**src/rtl/data_bus_bridge.sv**
```systemverilog
// CPU data-port bridge: RAM pass-through plus an MMIO window (buffered 8N1 UART TX, status, cycle counter).
// Reads are combinational and writes land on the next edge; TX bytes written while the FIFO is full are dropped and flag OVF.

module bridge_fifo #(
  parameter int unsigned WIDTH = 8,
  parameter int unsigned DEPTH = 8
) (
  input  logic             clk,
  input  logic             reset,
  input  logic             in_vld,
  input  logic [WIDTH-1:0] in_dat,
  input  logic             out_rdy,
  output logic [WIDTH-1:0] out_dat,
  output logic             empty,
  output logic             full
);
  localparam int unsigned AW = (DEPTH > 1) ? $clog2(DEPTH) : 1;
  localparam int unsigned CW = AW + 1;

  logic [WIDTH-1:0] mem [DEPTH];
  logic [AW-1:0]    wr_ptr_q, wr_ptr_d;
  logic [AW-1:0]    rd_ptr_q, rd_ptr_d;
  logic [CW-1:0]    count_q, count_d;
  logic             in_ok;
  logic             out_ok;

  assign empty   = (count_q == '0);
  assign full    = (count_q == CW'(DEPTH));
  assign out_dat = mem[rd_ptr_q];

  // Fullness is judged on the pre-edge count, so a push into a full FIFO is
  // refused even when a pop happens on the same edge.
  always_comb begin
    in_ok    = in_vld && !full;
    out_ok   = out_rdy && !empty;
    wr_ptr_d = wr_ptr_q + AW'(in_ok);
    rd_ptr_d = rd_ptr_q + AW'(out_ok);
    count_d  = count_q + CW'(in_ok) - CW'(out_ok);
  end

  always_ff @(posedge clk) begin
    if (in_ok) begin
      mem[wr_ptr_q] <= in_dat;
    end
  end

  always_ff @(posedge clk) begin
    if (reset) begin
      wr_ptr_q <= '0;
      rd_ptr_q <= '0;
      count_q  <= '0;
    end else begin
      wr_ptr_q <= wr_ptr_d;
      rd_ptr_q <= rd_ptr_d;
      count_q  <= count_d;
    end
  end
endmodule

module data_bus_bridge #(
  parameter int unsigned CLKS_PER_BIT = 16,
  parameter int unsigned FIFO_DEPTH   = 8,
  parameter logic [31:0] MMIO_BASE    = 32'hFFFF_0000
) (
  input  logic        clk,
  input  logic        reset,
  input  logic [31:0] dAddr,
  input  logic [31:0] dataOut,
  input  logic        DRAMwe,
  output logic [31:0] dataIn,
  output logic [31:0] dram_addr,
  output logic [31:0] dram_wdata,
  output logic        dram_we,
  input  logic [31:0] dram_rdata,
  output logic        uart_tx
);
  localparam int unsigned CNT_W = $clog2(CLKS_PER_BIT);

  localparam logic [1:0] ST_IDLE  = 2'd0;
  localparam logic [1:0] ST_START = 2'd1;
  localparam logic [1:0] ST_DATA  = 2'd2;
  localparam logic [1:0] ST_STOP  = 2'd3;

  localparam logic [1:0] REG_TXDATA = 2'd0;
  localparam logic [1:0] REG_STATUS = 2'd1;
  localparam logic [1:0] REG_CYCLE  = 2'd2;

  logic             mmio_hit;
  logic [1:0]       reg_sel;
  logic             wr_txdata;
  logic             wr_status;
  logic             wr_cycle;

  logic [1:0]       state_q, state_d;
  logic [CNT_W-1:0] bit_cnt_q, bit_cnt_d;
  logic [2:0]       bit_idx_q, bit_idx_d;
  logic [7:0]       shift_q, shift_d;
  logic             ovf_q, ovf_d;
  logic [31:0]      cycle_q, cycle_d;

  logic             bit_last;
  logic             tx_pop;
  logic             busy;
  logic [7:0]       fifo_dat;
  logic             fifo_empty;
  logic             fifo_full;
  logic [31:0]      status_word;
  logic             unused_addr_bits;

  assign mmio_hit   = (dAddr[31:16] == MMIO_BASE[31:16]);
  assign reg_sel    = dAddr[3:2];
  assign wr_txdata  = mmio_hit && DRAMwe && (reg_sel == REG_TXDATA);
  assign wr_status  = mmio_hit && DRAMwe && (reg_sel == REG_STATUS);
  assign wr_cycle   = mmio_hit && DRAMwe && (reg_sel == REG_CYCLE);

  assign dram_addr  = dAddr;
  assign dram_wdata = dataOut;
  assign dram_we    = DRAMwe && !mmio_hit;

  assign unused_addr_bits = ^{dAddr[15:4], dAddr[1:0]};

  bridge_fifo #(
    .WIDTH (8),
    .DEPTH (FIFO_DEPTH)
  ) u_tx_fifo (
    .clk     (clk),
    .reset   (reset),
    .in_vld  (wr_txdata),
    .in_dat  (dataOut[7:0]),
    .out_rdy (tx_pop),
    .out_dat (fifo_dat),
    .empty   (fifo_empty),
    .full    (fifo_full)
  );

  assign busy        = (state_q != ST_IDLE);
  assign status_word = {28'b0, ovf_q, busy, fifo_full, fifo_empty};

  always_comb begin
    dataIn = dram_rdata;
    if (mmio_hit) begin
      case (reg_sel)
        REG_STATUS: dataIn = status_word;
        REG_CYCLE:  dataIn = cycle_q;
        default:    dataIn = 32'h0;
      endcase
    end
  end

  always_comb begin
    ovf_d = ovf_q;
    if (wr_txdata && fifo_full) begin
      ovf_d = 1'b1;
    end
    if (wr_status && dataOut[3]) begin
      ovf_d = 1'b0;
    end
    cycle_d = wr_cycle ? dataOut : cycle_q + 32'd1;
  end

  assign bit_last = (bit_cnt_q == CNT_W'(CLKS_PER_BIT - 1));

  // STOP reloads straight into START when another byte is queued, so
  // consecutive frames leave no idle cycle on the line.
  always_comb begin
    state_d   = state_q;
    bit_cnt_d = bit_cnt_q;
    bit_idx_d = bit_idx_q;
    shift_d   = shift_q;
    tx_pop    = 1'b0;
    case (state_q)
      ST_IDLE: begin
        bit_cnt_d = '0;
        if (!fifo_empty) begin
          tx_pop  = 1'b1;
          shift_d = fifo_dat;
          state_d = ST_START;
        end
      end
      ST_START: begin
        if (bit_last) begin
          bit_cnt_d = '0;
          bit_idx_d = '0;
          state_d   = ST_DATA;
        end else begin
          bit_cnt_d = bit_cnt_q + CNT_W'(1);
        end
      end
      ST_DATA: begin
        if (bit_last) begin
          bit_cnt_d = '0;
          shift_d   = {1'b0, shift_q[7:1]};
          if (bit_idx_q == 3'd7) begin
            state_d = ST_STOP;
          end else begin
            bit_idx_d = bit_idx_q + 3'd1;
          end
        end else begin
          bit_cnt_d = bit_cnt_q + CNT_W'(1);
        end
      end
      ST_STOP: begin
        if (bit_last) begin
          bit_cnt_d = '0;
          if (!fifo_empty) begin
            tx_pop  = 1'b1;
            shift_d = fifo_dat;
            state_d = ST_START;
          end else begin
            state_d = ST_IDLE;
          end
        end else begin
          bit_cnt_d = bit_cnt_q + CNT_W'(1);
        end
      end
      default: state_d = ST_IDLE;
    endcase
  end

  always_comb begin
    case (state_q)
      ST_START: uart_tx = 1'b0;
      ST_DATA:  uart_tx = shift_q[0];
      default:  uart_tx = 1'b1;
    endcase
  end

  always_ff @(posedge clk) begin
    if (reset) begin
      state_q   <= ST_IDLE;
      bit_cnt_q <= '0;
      bit_idx_q <= '0;
      shift_q   <= '0;
      ovf_q     <= 1'b0;
      cycle_q   <= '0;
    end else begin
      state_q   <= state_d;
      bit_cnt_q <= bit_cnt_d;
      bit_idx_q <= bit_idx_d;
      shift_q   <= shift_d;
      ovf_q     <= ovf_d;
      cycle_q   <= cycle_d;
    end
  end
endmodule

```
**config.mk**
```make
export PLATFORM = asap7
export DESIGN_NAME = data_bus_bridge
export DESIGN_NICKNAME = d
export VERILOG_FILES = /design/src/rtl/data_bus_bridge.sv
export SDC_FILE = /design/constraint.sdc
export NUM_CORES = 1
export LEC_CHECK = 0
export BUFFER_PORTS_ARGS = -buffer_cell BUFx3_ASAP7_75t_R
export CAP_MARGIN = 10
export CORE_ASPECT_RATIO = 1.25
export CORE_UTILIZATION = 55
export CORNER = BC
export CTS_BUF_LIST = BUFx16f_ASAP7_75t_R
export CTS_CLUSTER_DIAMETER = 25
export CTS_CLUSTER_SIZE = 12
export DETAILED_ROUTE_END_ITERATION = 6
export PLACE_DENSITY = 0.91
export SYNTH_ARGS = -nofsm -noshare
export SYNTH_HDL_FRONTEND = slang
export SYNTH_SLANG_ARGS = --single-unit
```
**constraint.sdc**
```tcl
# times in ps, capacitances in fF
create_clock -name clk -period 290 [get_ports clk]
set_input_delay 58 -clock clk [delete_from_list [all_inputs] [get_ports clk]]
set_output_delay 58 -clock clk [all_outputs]
set_load 3 [all_outputs]
```
**asap7_excerpts/config.mk**
```make
# Excerpt of asap7/config.mk
# A value set with ?= is a default, which the design's own settings replace.
export DONT_USE_CELLS          = *x1p*_ASAP7* *xp*_ASAP7*
export DONT_USE_CELLS          += SDF* ICG*
export PLACE_DENSITY ?= 0.60
export MIN_ROUTING_LAYER       ?= M2
export MIN_CLK_ROUTING_LAYER   ?= M4
export MAX_ROUTING_LAYER       ?= M7
```
**asap7_excerpts/tech.lef**
```lef
# Excerpt of asap7/lef/asap7_tech_1x_201209.lef
LAYER M2
  TYPE ROUTING ;
  DIRECTION HORIZONTAL ;
  WIDTH 0.018 ;
  PITCH 0.045 0.036 ;
END M2
LAYER M3
  TYPE ROUTING ;
  DIRECTION VERTICAL ;
  PITCH 0.036 ;
  WIDTH 0.018 ;
END M3
LAYER M4
  TYPE ROUTING ;
  DIRECTION HORIZONTAL ;
  PITCH 0.048 ;
  WIDTH 0.024 ;
END M4
LAYER M5
  TYPE ROUTING ;
  DIRECTION VERTICAL ;
  PITCH 0.048 ;
  WIDTH 0.024 ;
END M5
LAYER M6
  TYPE ROUTING ;
  DIRECTION HORIZONTAL ;
  PITCH 0.064 ;
  WIDTH 0.032 ;
END M6
LAYER M7
  TYPE ROUTING ;
  DIRECTION VERTICAL ;
  PITCH 0.064 ;
  WIDTH 0.032 ;
  TYPE ROUTING ;
  DIRECTION VERTICAL ;
END M7
# Excerpt of asap7/lef/asap7sc7p5t_28_R_1x_220121a.lef
SITE asap7sc7p5t
  CLASS CORE ;
  SIZE 0.054 BY 0.270 ;
END asap7sc7p5t
```
**asap7_excerpts/setRC.tcl**
```tcl
# Excerpt of asap7/setRC.tcl
# kohm/um and fF/um, for estimates until the routed wires are extracted.
set_layer_rc -layer M2 -resistance 4.62311E-02 -capacitance 1.84542E-01
set_layer_rc -layer M3 -resistance 3.63251E-02 -capacitance 1.53955E-01
set_layer_rc -layer M4 -resistance 2.03083E-02 -capacitance 1.89434E-01
set_layer_rc -layer M5 -resistance 1.93005E-02 -capacitance 1.71593E-01
set_layer_rc -layer M6 -resistance 1.18619E-02 -capacitance 1.76146E-01
set_layer_rc -layer M7 -resistance 1.25311E-02 -capacitance 1.47030E-01
set_wire_rc -signal -resistance 3.23151E-02 -capacitance 1.73323E-01
set_wire_rc -clock -resistance 5.13971E-02 -capacitance 1.44549E-01
```
**asap7_excerpts/cells.lib**
```liberty
/* Excerpt of the cell library that the flow read, with its values unchanged. It holds, for a
   selection of cell families, the type with the most total area after synthesis of the first run.
   It also covers part of the worst setup path after synthesis of the first run. Delay tables are
   given for some arcs of that path, cut to the rows and columns near its slews and loads. Where
   several tables fit an arc's edges, the slowest sets its delay; tables that set no delay on this
   path are left out. Units and nominal conditions, the same in each file, are given once.
   Everything else is left out. */
/* asap7/lib/NLDM/asap7sc7p5t_AO_RVT_FF_nldm_211120.lib.gz */
library (asap7sc7p5t_AO_RVT_FF_nldm_211120) {
  delay_model : table_lookup;
  capacitive_load_unit (1,ff);
  leakage_power_unit : "1pW";
  time_unit : "1ps";
  voltage_unit : "1V";
  nom_temperature : 0;
  nom_voltage : 0.77;
  operating_conditions (PVT_0P77V_0C) {
    process : 1;
    temperature : 0;
    voltage : 0.77;
  }
  cell (AO21x1_ASAP7_75t_R) {
    area : 0.08748;
    leakage_power () {
      value : 82.0151;
    }
    pin (Y) {
      direction : output;
      function : "(A1 * A2) + (B)";
    }
    pin (A1) {
      direction : input;
      capacitance : 0.620008;
    }
    pin (A2) {
      direction : input;
      capacitance : 0.634173;
    }
    pin (B) {
      direction : input;
      capacitance : 0.634463;
    }
  }
}
/* asap7/lib/NLDM/asap7sc7p5t_INVBUF_RVT_FF_nldm_220122.lib.gz */
library (asap7sc7p5t_INVBUF_RVT_FF_nldm_211120) {
  lu_table_template (delay_template_7x7_x1) {
    variable_1 : input_net_transition;
    variable_2 : total_output_net_capacitance;
  }
  cell (BUFx2_ASAP7_75t_R) {
    area : 0.0729;
    leakage_power () {
      value : 86.9786;
    }
    pin (Y) {
      direction : output;
      function : "A";
      timing () {
        related_pin : "A";
        timing_sense : positive_unate;
        timing_type : combinational;
        cell_fall (delay_template_7x7_x1) {
          index_1 ("5, 10, 20");
          index_2 ("2.88, 5.76");
          values ( \
            "15.6055, 19.421", \
            "17.2451, 21.0313", \
            "20.3794, 24.1683" \
          );
        }
      }
    }
    pin (A) {
      direction : input;
      capacitance : 0.577042;
    }
  }
  cell (INVx1_ASAP7_75t_R) {
    area : 0.04374;
    pin (Y) {
      direction : output;
      function : "!A";
      timing () {
        related_pin : "A";
        timing_sense : negative_unate;
        timing_type : combinational;
        cell_rise (delay_template_7x7_x1) {
          index_1 ("5, 10");
          index_2 ("1.44, 2.88");
          values ( \
            "7.10554, 10.9386", \
            "8.77241, 12.5882" \
          );
        }
      }
    }
    pin (A) {
      direction : input;
      capacitance : 0.683716;
    }
  }
}
/* asap7/lib/NLDM/asap7sc7p5t_OA_RVT_FF_nldm_211120.lib.gz */
library (asap7sc7p5t_OA_RVT_FF_nldm_211120) {
  lu_table_template (delay_template_7x7_x1) {
    variable_1 : input_net_transition;
    variable_2 : total_output_net_capacitance;
  }
  cell (OA211x2_ASAP7_75t_R) {
    area : 0.11664;
    pin (Y) {
      direction : output;
      function : "(A1 * B * C) + (A2 * B * C)";
      timing () {
        related_pin : "A2";
        timing_sense : positive_unate;
        timing_type : combinational;
        cell_fall (delay_template_7x7_x1) {
          index_1 ("10, 20, 40");
          index_2 ("1.44, 2.88, 5.76");
          values ( \
            "23.5575, 26.3436, 30.8953", \
            "26.6167, 29.4031, 33.9049", \
            "32.2548, 35.0184, 39.5436" \
          );
        }
      }
    }
    pin (A1) {
      direction : input;
      capacitance : 0.541166;
    }
    pin (A2) {
      direction : input;
      capacitance : 0.570419;
    }
    pin (B) {
      direction : input;
      capacitance : 0.437017;
    }
    pin (C) {
      direction : input;
      capacitance : 0.447261;
    }
  }
  cell (OA21x2_ASAP7_75t_R) {
    area : 0.10206;
    leakage_power () {
      value : 118.393;
    }
    pin (Y) {
      direction : output;
      function : "(A1 * B) + (A2 * B)";
    }
    pin (A1) {
      direction : input;
      capacitance : 0.618357;
    }
    pin (A2) {
      direction : input;
      capacitance : 0.64849;
    }
    pin (B) {
      direction : input;
      capacitance : 0.636321;
    }
  }
}
/* asap7/lib/NLDM/asap7sc7p5t_SIMPLE_RVT_FF_nldm_211120.lib.gz */
library (asap7sc7p5t_SIMPLE_RVT_FF_nldm_250407) {
  lu_table_template (delay_template_7x7) {
    variable_1 : input_net_transition;
    variable_2 : total_output_net_capacitance;
  }
  cell (AND2x2_ASAP7_75t_R) {
    area : 0.08748;
    pin (Y) {
      direction : output;
      function : "(A * B)";
      timing () {
        related_pin : "B";
        timing_sense : positive_unate;
        timing_type : combinational;
        cell_rise (delay_template_7x7) {
          index_1 ("5, 10, 20");
          index_2 ("1.44, 2.88");
          values ( \
            "14.5526, 17.064", \
            "16.0074, 18.5079", \
            "18.674, 21.1732" \
          );
        }
      }
    }
    pin (A) {
      direction : input;
      capacitance : 0.565527;
    }
    pin (B) {
      direction : input;
      capacitance : 0.577011;
    }
  }
  cell (FAx1_ASAP7_75t_R) {
    area : 0.20412;
    pin (CON) {
      direction : output;
      function : "(!A * !B) + (!A * !CI) + (!B * !CI)";
      timing () {
        related_pin : "CI";
        timing_sense : negative_unate;
        timing_type : combinational;
        when : "(A * !B)";
        cell_fall (delay_template_7x7) {
          index_1 ("10, 20");
          index_2 ("0.72, 1.44");
          values ( \
            "12.4386, 15.5025", \
            "15.3452, 18.5059" \
          );
        }
      }
    }
    pin (SN) {
      direction : output;
      function : "(A * B * !CI) + (A * !B * CI) + (!A * B * CI) + (!A * !B * !CI)";
    }
    pin (A) {
      direction : input;
      capacitance : 2.04328;
    }
    pin (B) {
      direction : input;
      capacitance : 2.24198;
    }
    pin (CI) {
      direction : input;
      capacitance : 1.65129;
    }
  }
  cell (NAND2x1_ASAP7_75t_R) {
    area : 0.08748;
    cell_leakage_power : 73.0228;
    leakage_power () {
      value : 73.0228;
    }
    pin (Y) {
      direction : output;
      function : "(!A) + (!B)";
    }
    pin (A) {
      direction : input;
      capacitance : 1.07898;
    }
    pin (B) {
      direction : input;
      capacitance : 1.08055;
    }
  }
  cell (OR5x1_ASAP7_75t_R) {
    area : 0.11664;
    pin (Y) {
      direction : output;
      function : "(A) + (B) + (C) + (D) + (E)";
      timing () {
        related_pin : "E";
        timing_sense : positive_unate;
        timing_type : combinational;
        cell_fall (delay_template_7x7) {
          index_1 ("5, 10, 20, 40");
          index_2 ("2.88, 5.76, 11.52");
          values ( \
            "39.835, 48.3359, 63.0679", \
            "40.6736, 49.1681, 63.9006", \
            "42.1233, 50.6051, 65.3382", \
            "44.5211, 53.0345, 67.7755" \
          );
        }
      }
    }
    pin (A) {
      direction : input;
      capacitance : 0.56734;
    }
    pin (B) {
      direction : input;
      capacitance : 0.522478;
    }
    pin (C) {
      direction : input;
      capacitance : 0.520474;
    }
    pin (D) {
      direction : input;
      capacitance : 0.52088;
    }
    pin (E) {
      direction : input;
      capacitance : 0.561649;
    }
  }
}
/* asap7/lib/NLDM/asap7sc7p5t_SEQ_RVT_FF_nldm_220123.lib */
library (asap7sc7p5t_SEQ_RVT_FF_nldm_220123) {
  lu_table_template (delay_template_7x7) {
    variable_1 : input_net_transition;
    variable_2 : total_output_net_capacitance;
  }
  cell (DFFHQNx1_ASAP7_75t_R) {
    area : 0.2916;
    leakage_power () {
      value : 150.698;
    }
    pin (QN) {
      direction : output;
      function : "IQN";
      timing () {
        related_pin : "CLK";
        timing_sense : non_unate;
        timing_type : rising_edge;
        cell_fall (delay_template_7x7) {
          index_1 ("5, 10");
          index_2 ("0.72, 1.44");
          values ( \
            "32.221, 35.789", \
            "33.746, 37.3171" \
          );
        }
      }
    }
    pin (CLK) {
      direction : input;
      capacitance : 0.52201;
    }
    pin (D) {
      direction : input;
      capacitance : 0.62135;
    }
    ff (IQN,IQNN) {
      clocked_on : "CLK";
      next_state : "!D";
    }
  }
}
```
# == Word-level counts from Yosys, hierarchy flattened ==
# Memory sizes are Yosys's and may differ from the RTL's. A register that Yosys moved wholly into a read port is not among the register bits.
# Cells that the tools add are included.
# word_totals
reg_bits,60
ram_bits,64
in_bits,99
mem_count,1
# classes
n_addsub,7
eq_ne,15
n_mux,27
reduce_logical,23
# mem_list
name,words,word_bits,read_ports,rd_clocked_by_memory_dff,wr,line,text
u_tx_fifo.mem,8,8,1,1,1,20,logic [WIDTH-1:0] mem [DEPTH];
# op_table
operator,n
$mux W32,2
$pmux W32 S2,1
$add A32 B1 Y32 const B,1
$mux W8,3
$pmux W8 S3,1
$eq A16 B16 Y1 const B,1
$mux W3,4
$ne A2 B2 Y1 const B,6
$mux W2,5
$logic_and A1 B1 Y1,9
$eq A4 B4 Y1 const B,2
$pmux W2 S4,1
$pmux W4 S2,1
$add A3 B1 Y3,2
$eq A2 B2 Y1 const B,3
$pmux W3 S2,1
$mux W1,5
$reduce_and A5 Y1,1
$add A4 B1 Y4,1
$add A4 B1 Y4 const B,1
$eq A2 B1 Y1 const B,2
$logic_not A2 Y1,2
$logic_not A4 Y1,1
$mux W4,1
11 further kinds,15

# == Depth between registers and ports, before layout ==
# Gate-level depths: netlist of the first run.
# depth
ltp_word,7
ltp_mapped,10
ltp_nobuf,9

# == Modules after synthesis ==
# Synthesis of the first run repeated with hierarchy kept, for this count alone.
# hier_totals
hier_cells,954
hier_area_um2,109.219
# by_module_without_submodules
mod,n_inst,cells_per_inst,area_each_um2,seq_area_each_um2
bridge_fifo,1,461,54.821,21.578
data_bus_bridge,1,493,54.398,14.580

# == Worst setup path before layout of the first run ==
# OpenSTA, ideal clock, no wires.
# synth_path
kind,reg2reg
startpoint,register state_q[0]
endpoint,register u_tx_fifo.count_q[2]
setup_time_ps,15.0
arrival_ps,233.0
required_time_ps,275.0
path_slack_ps,42.0
stages_incl_launch_ff,11
cell_sequence,DFFHQNx1 BUFx2 OR5x1 OA211x2 AO21x1 AND3x1 INVx1 FAx1 XNOR2x2 XNOR2x2 AND2x2
# synth_via
elab_chain_len,4
elab_cells_between_ends,5
classes_between,1 x add/sub; 1 x eq/ne; 1 x mux; 2 x reduce/logical
# synth_lines
item,line,text
"start, declared",94,"logic [1:0] state_q, state_d;"
"start signal, assigned",237,state_q <= state_d;
$eq A2 B2 Y1 / $logic_not A2 Y1 (equally long branches),171,case (state_q)
$pmux W1 S2 *,171,
$logic_and A1 B1 Y1 *,35,out_ok = out_rdy && !empty;
$sub A4 B1 Y4 *,38,count_d = count_q + CW'(in_ok) - CW'(out_ok);
"end signal, assigned",55,count_q <= count_d;
"end, declared",23,"logic [CW-1:0] count_q, count_d;"
# Every way passes the cells marked *; elsewhere a longest branch is shown, timed or not.
# A chain may end at the register's enable or synchronous reset.

# == Worst setup path in the final report of the first run ==
# layout_path
startpoint,input port dAddr[20]
endpoint,output port dataIn[5]
# layout_via
elab_chain_len,2
# layout_lines
item,line,text
"start, declared",67,"input logic [31:0] dAddr,"
$eq A16 B16 Y1,110,assign mmio_hit = (dAddr[31:16] == MMIO_BASE[31:16]);
$mux W32,141,if (mmio_hit) begin
"end, declared",70,"output logic [31:0] dataIn,"
# No other way between the ends.

# == Cells and area after synthesis of the first run, for the excerpt's cell types ==
# synth_cell_usage
lib_cell,n,area_um2
DFFHQNx1,124,36.158
BUFx2,124,9.040
OA21x2,86,8.777
NAND2x1,94,8.223
AO21x1,73,6.386
OA211x2,41,4.782
AND2x2,46,4.024
INVx1,90,3.937
OR5x1,14,1.633
FAx1,1,0.204
types not in the excerpt (22),232,24.319
all cells,925,107.484

# == Cell delays on the worst setup path before layout of the first run ==
# OpenSTA, ideal clock, no wires.
# synth_launch
kind,reg2reg
launch_clock_arrival_ps,0.0
# synth_path_arcs
lib_cell,pins,edges,input_transition_ps,fanout,load_cap_fF,arc_delay_ps,t_out_ps
DFFHQNx1,CLK -> QN,rise -> fall,0.0,1,0.58,30.0,30.0
BUFx2,A -> Y,fall -> fall,12.0,7,5.09,20.8,50.8
OR5x1,E -> Y,fall -> fall,15.7,5,3.79,44.2,94.9
OA211x2,A2 -> Y,fall -> fall,27.1,1,0.63,27.1,122.0
AO21x1,B -> Y,fall -> fall,9.2,2,1.60,18.5,140.5
AND3x1,B -> Y,fall -> fall,12.1,1,0.68,12.9,153.5
INVx1,A -> Y,fall -> rise,6.8,1,1.65,8.3,161.8
FAx1,CI -> CON,rise -> fall,11.9,1,0.92,13.8,175.6
XNOR2x2,B -> Y,fall -> rise,21.4,1,1.01,24.0,199.6
XNOR2x2,B -> Y,rise -> rise,8.1,1,0.58,19.8,219.4
AND2x2,B -> Y,rise -> rise,6.6,1,0.62,13.6,233.0
# synth_path_end
arrival_ps,233.0
required_time_ps,275.0
path_slack_ps,42.0

==> results of run 1 <==
## per-stage QoR
| step | cell area (um^2) | hold WS, ps |
|---|---|---|
| 6_report | 127 | 26.9 |
| 5_1_grt | 127 | 27.2 |
| 4_1_cts | 127 | 28.5 |
| 2_1_floorplan | 107 | 41.5 |
| 3_3_place_gp | 119 | 42.8 |
| 3_5_place_dp | 119 | 43.2 |
## power breakdown
part | switching [W] | internal [W] | leakage (nW) | total [W]
Combinational | 0.000259 | 0.000329 | 62.9 | 0.000588
Sequential | 0.0000320 | 0.000706 | 19.1 | 0.000738
Clock | 0.000359 | 0.000686 | 7.70 | 0.00104
Total | 0.000649 | 0.00172 | 89.7 | 0.00237
## cell usage in the layout (no fill, tap or decap), types with 11 or more instances in the layout
cell type / instances
OR5x1: 14
AND3x1: 65
BUFx16f: 21
AO32x1: 11
OR3x1: 44
NOR2x1: 12
AOI21x1: 11
OR4x1: 18
NAND2x1: 94
AND4x1: 13
OA21x2: 86
AND2x2: 46
AO21x1: 73
OA211x2: 41
DFFHQNx1: 123
INVx1: 90
BUFx3: 191
## final timing paths
check / to / cells after the start
max: dataIn[5] / 7
min: cycle_q[21]$_SDFF_PP0_ / 3
max reg2reg: u_tx_fifo.count_q[2]$_SDFF_PP0_ / 9
min reg2reg: shift_q[3]$_SDFFE_PP0P_ / 2
## metal layers
layer / global-route usage, % / vias to the layer above
M2: 21.9 / 4493
M6: 0.221 / 0
M3: 24.8 / 523
M7: 0 / -
M5: 3.52 / 10
M4: 2.77 / 143
M1: - / 3286
## cells by family after synthesis
family | count (synthesis) | share of synthesized area, %
buffers and inverters | 218 | 12.6
xor gates and xnor gates | 16 | 2.41
and+or+nand+nor | 325 | 27.6
DFF | 124 | 33.6
adders and majority gates | 1 | 0.190
AOI/OAI and AO/OA | 241 | 23.5
## cell type report
| type | count | area (um^2) |
|---|---|---|
| fill | 877 | 65.3 |
| multi-input combinational | 583 | 57.8 |
| sequential | 124 | 36.2 |
| timing repair buffer | 196 | 17.4 |
| clock buffer | 21 | 6.74 |
| inverter | 90 | 3.94 |
| tap | 114 | 3.32 |
| clock inverter | 11 | 1.30 |
## cell usage after synthesis, types with 2 or more instances
library cell	instances	share of area (%)
OR3x1	44	3.6
AND5x1	5	0.54
AOI211x1	5	0.81
NAND3x1	2	0.30
XNOR2x2	10	1.5
INVx1	90	3.7
AO32x1	11	1.2
DFFHQNx1	124	34
NAND2x1	94	7.7
OAI22x1	3	0.41
AND4x1	13	1.2
BUFx6f	4	0.54
OR2x2	8	0.65
OA21x2	86	8.2
AOI21x1	11	1.2
OR3x2	2	0.19
OAI21x1	9	0.98
XNOR2x1	2	0.33
AND3x1	65	5.3
NOR2x1	12	0.98
OR4x1	18	1.7
AND2x2	46	3.7
BUFx2	124	8.4
XOR2x2	4	0.60
OR5x1	14	1.5
OA211x2	41	4.4
AO21x1	73	5.9
## state kept, by name (all words and copies together) (netlist names)
signal,cells
u_tx_fifo.mem,64
ovf_q,1
state_q,2
u_tx_fifo.count_q,4
bit_cnt_q,4
shift_q,8
bit_idx_q,3
cycle_q,32
u_tx_fifo.rd_ptr_q,3
u_tx_fifo.wr_ptr_q,3
## worst register-to-register path: stages (launching register included)
cell	delay [ps]
DFFHQNx1	51
OR5x1	48
OA211x2	31
AO21x1	20
AND3x1	14
INVx1	9
FAx1	15
XNOR2x2	24
XNOR2x2	20
AND2x2	14
==> metrics, run 1 <==
status complete, no violations; # IOs slightly below 200; DRT antenna net count 0; Routed WL per cell 2.07 um; Fin. Hold Viols 0; wire length on M4 between 200 and 250 um; Max Used Layer M6; input/output buffers between 150 and 200; fin crit share between 90% and 100%; #FFs+latches synth 124; critical path's top delay family simple AND/OR/NAND/NOR gates; share of cells above drive strength 1 a little over two fifths; Worst EP arrival roughly 230 ps; Place WS roughly 8.5 ps; worst min path class in -> reg; First-pass DRT Iterations 4; R2R Setup Slk between 30 and 40 ps; Clock Latency Late Sink 50 ps; post_cts resized 0; CTS tree done; DP Cell Count between 1000 and 1500; vias in the first global route roughly 7900; fin nets 1112; Slew HR between 60% and 70%; Final Non-Filler Cells 1139; hold_buf cts 0; Clock Pin Slew Worst Setup and Hold Paths about 9.7 ps; CTS max path bufs 2; Leak 89.7 nW; hold_sp dataOut[21]; Overflow after GRT 0; die area ~260 um^2; Synth warnings 1; Final Setup Violations 0; Critical path origin dAddr[20]; Synth async-reset ratio 0%; total core area approximately 190 um^2; syn_area_per_cell around 0.12 um^2; die width around 15 um; Clock Tree Root BUFx16f; Distinct cells, synth 32; drt total wl approximately 2400 um; Slew Limit Fails 0; syn nets between 1000 and 1500; Num Clock Sinks 124; max-cap violations 0; Starting Density around 56%; detailed placement HPWL between 1500 and 2000 um; DRC violations left 0; Worst VDD drop about 0.008 V; die height around 18 um; Critical Path Fanout Max 31; worst slew pin tran ~96 ps; total chip power roughly 0.0024 W; first-pass GRT wire length ~3700 um; routability congestion estimate 0.579; max incr delay on CP 43 ps; Synth Flop Type DFFHQNx1; unrepaired setup endpoints after global routing no; DR iter-0 viols 230; Reg2Reg Launch Point bit_cnt_q[0]$_SDFF_PP0_; vias between 8000 and 9000; fmax 3500 MHz; CP max stage cell AND2x2; Crit Path Category in -> out; Critical Path, Cell by Cell BUFx3 -> AND4x1 -> AND2x2 -> AND2x2 -> AND3x1 -> AO21x1 -> BUFx3; worst path buffer plus inverter count 2; Pwr per Cell Area ~19000 nW/um^2; placement row count 57; CTS buffer count 17; clock skew around 9.3 ps; Critical Path End Type primary output; ANT cells 0; Post-CTS Setup Bufs 0; Layout area overhead 17.9%; WP data required ~230 ps; CTS H-tree depth 4; fin crit period 286 ps; Via density between 7 and 8; routed length on M3 approximately 1200 um; fin util around 66%; sequential share of the synthesized area between 30% and 40%; mapped cell area around 110 um^2; setup_tns 0 ps; critical path launch point type input port; final worst slack 4.36 ps; largest net degree at the start of global routing 37; global router's overall resource usage roughly 11%; wl on M2 slightly below 800 um; Cells after Synth about 900
No activity file was read; power rests on OpenSTA's default activity.
==> run 2: changes to the inputs <==
clock period = 270 ps   (was 290 ps; I/O delays follow)
==> run 2 against run 1 <==
  * Die area is the same
  * Non-clock buffer count grew 8
  * Flip-flop and latch count is the same
==> metrics, run 2 (synthesis results as in run 1) <==
status complete, no violations; Critical Path, Cell by Cell BUFx3 -> AND4x1 -> AND2x2 -> AND2x2 -> BUFx6f -> AND3x1 -> AO21x1 -> BUFx3; vias in the first global route 8001 (+1.5%); input/output buffers 168 (unchanged); Post-CTS Setup Bufs 0 (unchanged); Num Clock Sinks 124 (unchanged); CP max stage cell AND4x1; Clock Tree Root BUFx16f; placed cell areas 120 um^2 (+0.93%); ANT cells 0 (unchanged); CTS tree done; die area 256 um^2 (unchanged); Clock Pin Slew Worst Setup and Hold Paths 9 ps (about the same); setup_tns 0 ps (unchanged); Slew HR 56.5% (-13 points); fin nets 1120 (+0.72%); Starting Density 56.0% (unchanged); first-pass GRT wire length 3770 um (+2.3%); Critical Path End Type primary output; clock skew 6.26 ps (-3.08 ps); fin crit period between 200 and 300 ps; top flop regs u_tx_fifo.mem: 64 flops, cycle_q: 32 flops, shift_q: 8 flops; fin crit share between 90% and 100%; # IOs 197 (unchanged); Layout area overhead 18.1%; WP data required 216 ps (-16 ps); Leak 90.7 nW (+1.1%); worst slew pin tran 139 ps (+43.1 ps); CTS buffer count 17 (unchanged); routability congestion estimate 0.559 (-3.5%); Overflow after GRT 0 (unchanged); Worst Hold Slack 24.6 ps (-2.28 ps); drt total wl 2410 um (+2.0%); CTS H-tree depth 4 (unchanged); global router's overall resource usage 11.3% (+0.31 points); vias 8543 (+1.0%); detailed placement HPWL 1740 um (about the same); worst min path class in -> reg; DRT antenna net count 0 (unchanged); final worst slack 10.6 ps (+6.21 ps); Via density 7.45 (+0.34%); DR iter-0 viols 170 (-26%); hold_buf cts 0 (unchanged); Place WS 12.6 ps (+4.14 ps); Crit Path Category in -> out; die height 17.6 um (unchanged); share of cells above drive strength 1 42.0% (+0.26 points); number of flip-flops in the largest register 64 (unchanged); Critical Path Fanout Max 22 (-29%); Final Setup Violations 0 (unchanged); post-route design area 127 um^2 (+0.20%); total chip power 0.00247 W (+4.1%); die width 14.5 um (unchanged); DRC violations left 0 (unchanged); placement row count 57 (unchanged); total core area 192 um^2 (unchanged); Worst VDD drop 0.00906 V (+15%); Slew Limit Fails 0 (unchanged); largest net degree at the start of global routing 67 (+81%); max incr delay on CP 26 ps (-16 ps); most common cell after layout, fill and taps aside BUFx3; CTS max path bufs 2 (unchanged); Worst EP arrival 205 ps (-22 ps); Fin. Hold Viols 0 (unchanged); Clock Latency Late Sink 48 ps (-3 ps); Routed WL per cell 2.10 um (+1.3%); unrepaired setup endpoints after global routing no; Pwr per Cell Area 19400 nW/um^2 (+3.9%); most frequent cells in the layout 192 x BUFx3, 123 x DFFHQNx1, 94 x NAND2x1, 92 x INVx1, 86 x OA21x2; post_cts resized 0 (unchanged); critical path's top delay family simple AND/OR/NAND/NOR gates; critical path launch point type input port; worst path buffer plus inverter count 3 (+1); fmax 3850 MHz; Most flops, register u_tx_fifo.mem; max-cap violations 0 (unchanged); First-pass DRT Iterations 4 (unchanged)
## run 2: report_power, final
part	switching [W]	internal, W	leakage, nW
logic	0.000291	0.000356	64.6
clock network	0.000349	0.000688	6.98
registers	0.0000242	0.000760	19.1
## run 2: layer usage
layer  GRT usage, %  wire [um]
M7                0          0
M5             3.68        115
M2             22.6        773
M6            0.221          4
M3             25.3       1270
M4             2.96        249
## run 2: cell type report
class,count,area [um^2]
flip-flops and latches,124,36.2
clock inverters,12,0.758
clock buffers,20,6.42
fillers,916,65.1
inverters,90,3.94
well taps,114,3.32
repair buffers,204,18.5
multi-input cells,583,57.8
## run 2: stage by stage
stage                     utilization (%)  std cells
final                                66.1       1147
after global routing                 66.1       1147
after CTS                            66.1       1147
after detailed placement             62.4       1115
after global placement               62.4       1115
after floorplan                         -        925
## run 2: worst paths after layout
check,cells after the start,slack [ps],start,end
setup reg to reg,9,27,bit_cnt_q[0]$_SDFF_PP0_,u_tx_fifo.count_q[2]$_SDFF_PP0_
hold / removal,3,25,dataOut[21],cycle_q[21]$_SDFF_PP0_
setup / recovery,8,11,dAddr[20],dataIn[5]
hold reg to reg,1,44,ovf_q$_SDFFE_PP0P_,ovf_q$_SDFFE_PP0P_
## run 2: tightest hold or removal path, delay by kind of cell
family                 cells  cell delay [ps]
buffers and inverters      1               11
AOI/OAI and AO/OA          1                7
and+or+nand+nor            1                9
==> run 3: changes to the inputs <==
GPL_ROUTABILITY_DRIVEN = 0   (was not set)
SETUP_SLACK_MARGIN = 50.0   (was not set)
==> run 3 against run 2 <==
  * Largest cell class unchanged
  * First-iteration DRC count rose by 86%
  * Combinational power rose by 15%
  * Power rose by 2.7%
  * Sequential share of layout area fell by 1.6 points
  * Clock power barely moved
  * Clock-buffer cell count fell by 1
  * Sequential power barely moved
  * Highest routed layer is now M7
  * Wire length rose by 20%
  * Die area did not move
  * Non-clock buffer count rose by 37
  * Critical endpoint is now dataIn[2]
==> metrics, run 3 (synthesis results as in run 1) <==
Worst EP arrival 199 ps (-7 ps); DRT antenna net count 0 (unchanged); setup_tns 0 ps (unchanged); net switching fraction of the power 27.5% (+0.58 points); share of cells above drive strength 1 47.7% (+5.7 points); CTS tree done; final worst slack 17.1 ps (+6.57 ps); ANT cells 0 (unchanged); Via density 7.77 (+4.3%); First-pass DRT Iterations 4 (unchanged); M3 GRT Util 27.2% (+1.8 points); CTS max path bufs 2 (unchanged); Slew Limit Fails 0 (unchanged); number of flip-flops in the largest register 64 (unchanged); Slew HR 60.5% (+4.0 points); DRC violations left 0 (unchanged); most common cell after layout, fill and taps aside BUFx3; Leak 100 nW (+10%); WHS Endpoint cycle_q[21]$_SDFF_PP0_; Seq pwr share 30.8% (-1.0 points); clock skew 8.69 ps (+2.43 ps); Most flops, register u_tx_fifo.mem; # IOs 197 (unchanged); critical path launch point type flip-flop; most utilized layer in the global route result M3; global router's overall resource usage 12.0% (+0.65 points); die width 14.5 um (unchanged); input/output buffers 168 (unchanged); DP Cell Count 1108 (-0.63%); Worst Hold Slack 26.2 ps (+1.53 ps); vias in the first global route 8302 (+3.8%); Critical Path Fanout Max 3 (-86%); largest net degree at the start of global routing 67 (unchanged); Pwr per Cell Area 18800 nW/um^2 (-3.4%); R2R Setup Slk 25 ps (-2 ps); Num Clock Sinks 124 (unchanged); total core area 192 um^2 (unchanged); drt total wl 2890 um (+20%); die area 256 um^2 (unchanged); post-route design area 135 um^2 (+6.3%); CTS buffer count 17 (unchanged); fin crit share 93.7% (-2.4 points); Hold Path Depth 3 (unchanged); length in cells of the worst reg-to-reg path 10 (+1); Clock Tree Root BUFx16f; vias 9253 (+8.3%); fin crit period 253 ps (-6.57 ps); hold_sp dataOut[21]; Crit Path Category reg -> out; fin nets 1164 (+3.9%); Worst VDD drop 0.00687 V (-24%); die height 17.6 um (unchanged); CTS H-tree depth 4 (unchanged); DR iter-0 viols 316 (+86%); most frequent cells in the layout 193 x BUFx3, 119 x DFFHQNx1, 91 x INVx1, 90 x NAND2x1, 86 x OA21x2; WP data required 216 ps (about the same); Comb power frac 29.4% (+3.2 points); Clock Power Share 39.8% (-2.2 points); Overflow after GRT 0 (unchanged); M4 Use GR 3.05% (+0.093 points); Critical Path End Type primary output; unrepaired setup endpoints after global routing yes; RR Endpoint u_tx_fifo.count_q[2]$_SDFF_PP0_; fmax 3950 MHz (+2.6%); Global Route M2 Usage 23.4% (+0.83 points); Layout area overhead 25.5%; worst min path class in -> reg; detailed placement HPWL 1720 um (-1.4%); max-cap violations 0 (unchanged); Pint 0.00184 W (+1.9%); first-pass GRT wire length 3940 um (+4.6%); Place WS 11.2 ps (-1.44 ps); Routed WL per cell 2.43 um (+16%); Starting Density 56.0% (unchanged); NetSw 0.000696 W (+4.9%); Reg2Reg Launch Point state_q[1]$_SDFFE_PP0P_; Clock Latency Late Sink 50 ps (+2 ps); Final Setup Violations 0 (unchanged); top flop regs u_tx_fifo.mem: 64 flops, cycle_q: 32 flops, shift_q: 8 flops; Clock Pin Slew Worst Setup and Hold Paths 9 ps (about the same); placed cell areas 119 um^2 (-0.52%); Final Non-Filler Cells 1191 (+3.8%); status complete, no violations; worst slew pin tran 126 ps (-12.8 ps); Fin. Hold Viols 0 (unchanged); placement row count 57 (unchanged)
## run 3: final cells by class
type	instances	area [um^2]
clock buffer	19	6.09
clock inverter	13	0.860
fill	774	57.1
inverter	90	3.97
multi-input combinational	590	60.1
sequential	124	36.2
tap	114	3.32
timing repair buffer	241	24.3
## run 3: per-layer routing
metal  vias to the layer above  wire (um)
M3                         799       1520
M1                        3399          -
M2                        4843        848
M6                           2          1
M4                         198        329
M7                           -         10
M5                          12        178
## run 3: timing repair
item / in CTS / in global routing
pin swaps: 31 / 24
setup endpoints to repair: 78 / 71
gates resized for setup: 70 / 20
hold endpoints to repair: 0 / 0
setup buffers: 25 / 18
cloned: 6 / 2
hold buffers: 0 / 0
## run 3: power groups by stage
stage	logic (W)	clock network, W	registers, W
2_1_floorplan	0.000527	0	0.000800
3_3_place_gp	0.000635	0	0.000803
3_5_place_dp	0.000640	0	0.000803
4_1_cts	0.000716	0.00101	0.000780
5_1_grt	0.000763	0.00104	0.000781
6_report	0.000744	0.00101	0.000781
## run 3: worst max-delay path by stage
stage	slack (ps)	end	from
floorplan	25	u_tx_fifo.count_q[2]$_SDFF_PP0_	bit_cnt_q[0]$_SDFF_PP0_
global placement	13	dataIn[6]	dAddr[27]
detailed placement	11	dataIn[15]	dAddr[27]
CTS	28	u_tx_fifo.count_q[2]$_SDFF_PP0_	state_q[1]$_SDFFE_PP0P_
global route	14	dataIn[2]	state_q[0]$_SDFFE_PP0P_
finish	17	dataIn[2]	state_q[0]$_SDFFE_PP0P_
## run 3: worst max-delay path: stages, from the launching register on
cell and delay, ps:
DFFHQNx1 41, BUFx3 20, NAND2x2 7, BUFx3 14, AND3x1 14, OR4x1 29
OA21x2 16, BUFx6f 13
## run 3: per-stage QoR
stage	total power, W	util [%]
6_report	0.00253	70.3
5_1_grt	0.00258	70.3
4_1_cts	0.00250	68.7
3_5_place_dp	0.00144	62.0
3_3_place_gp	0.00144	62.0
2_1_floorplan	0.00133	-
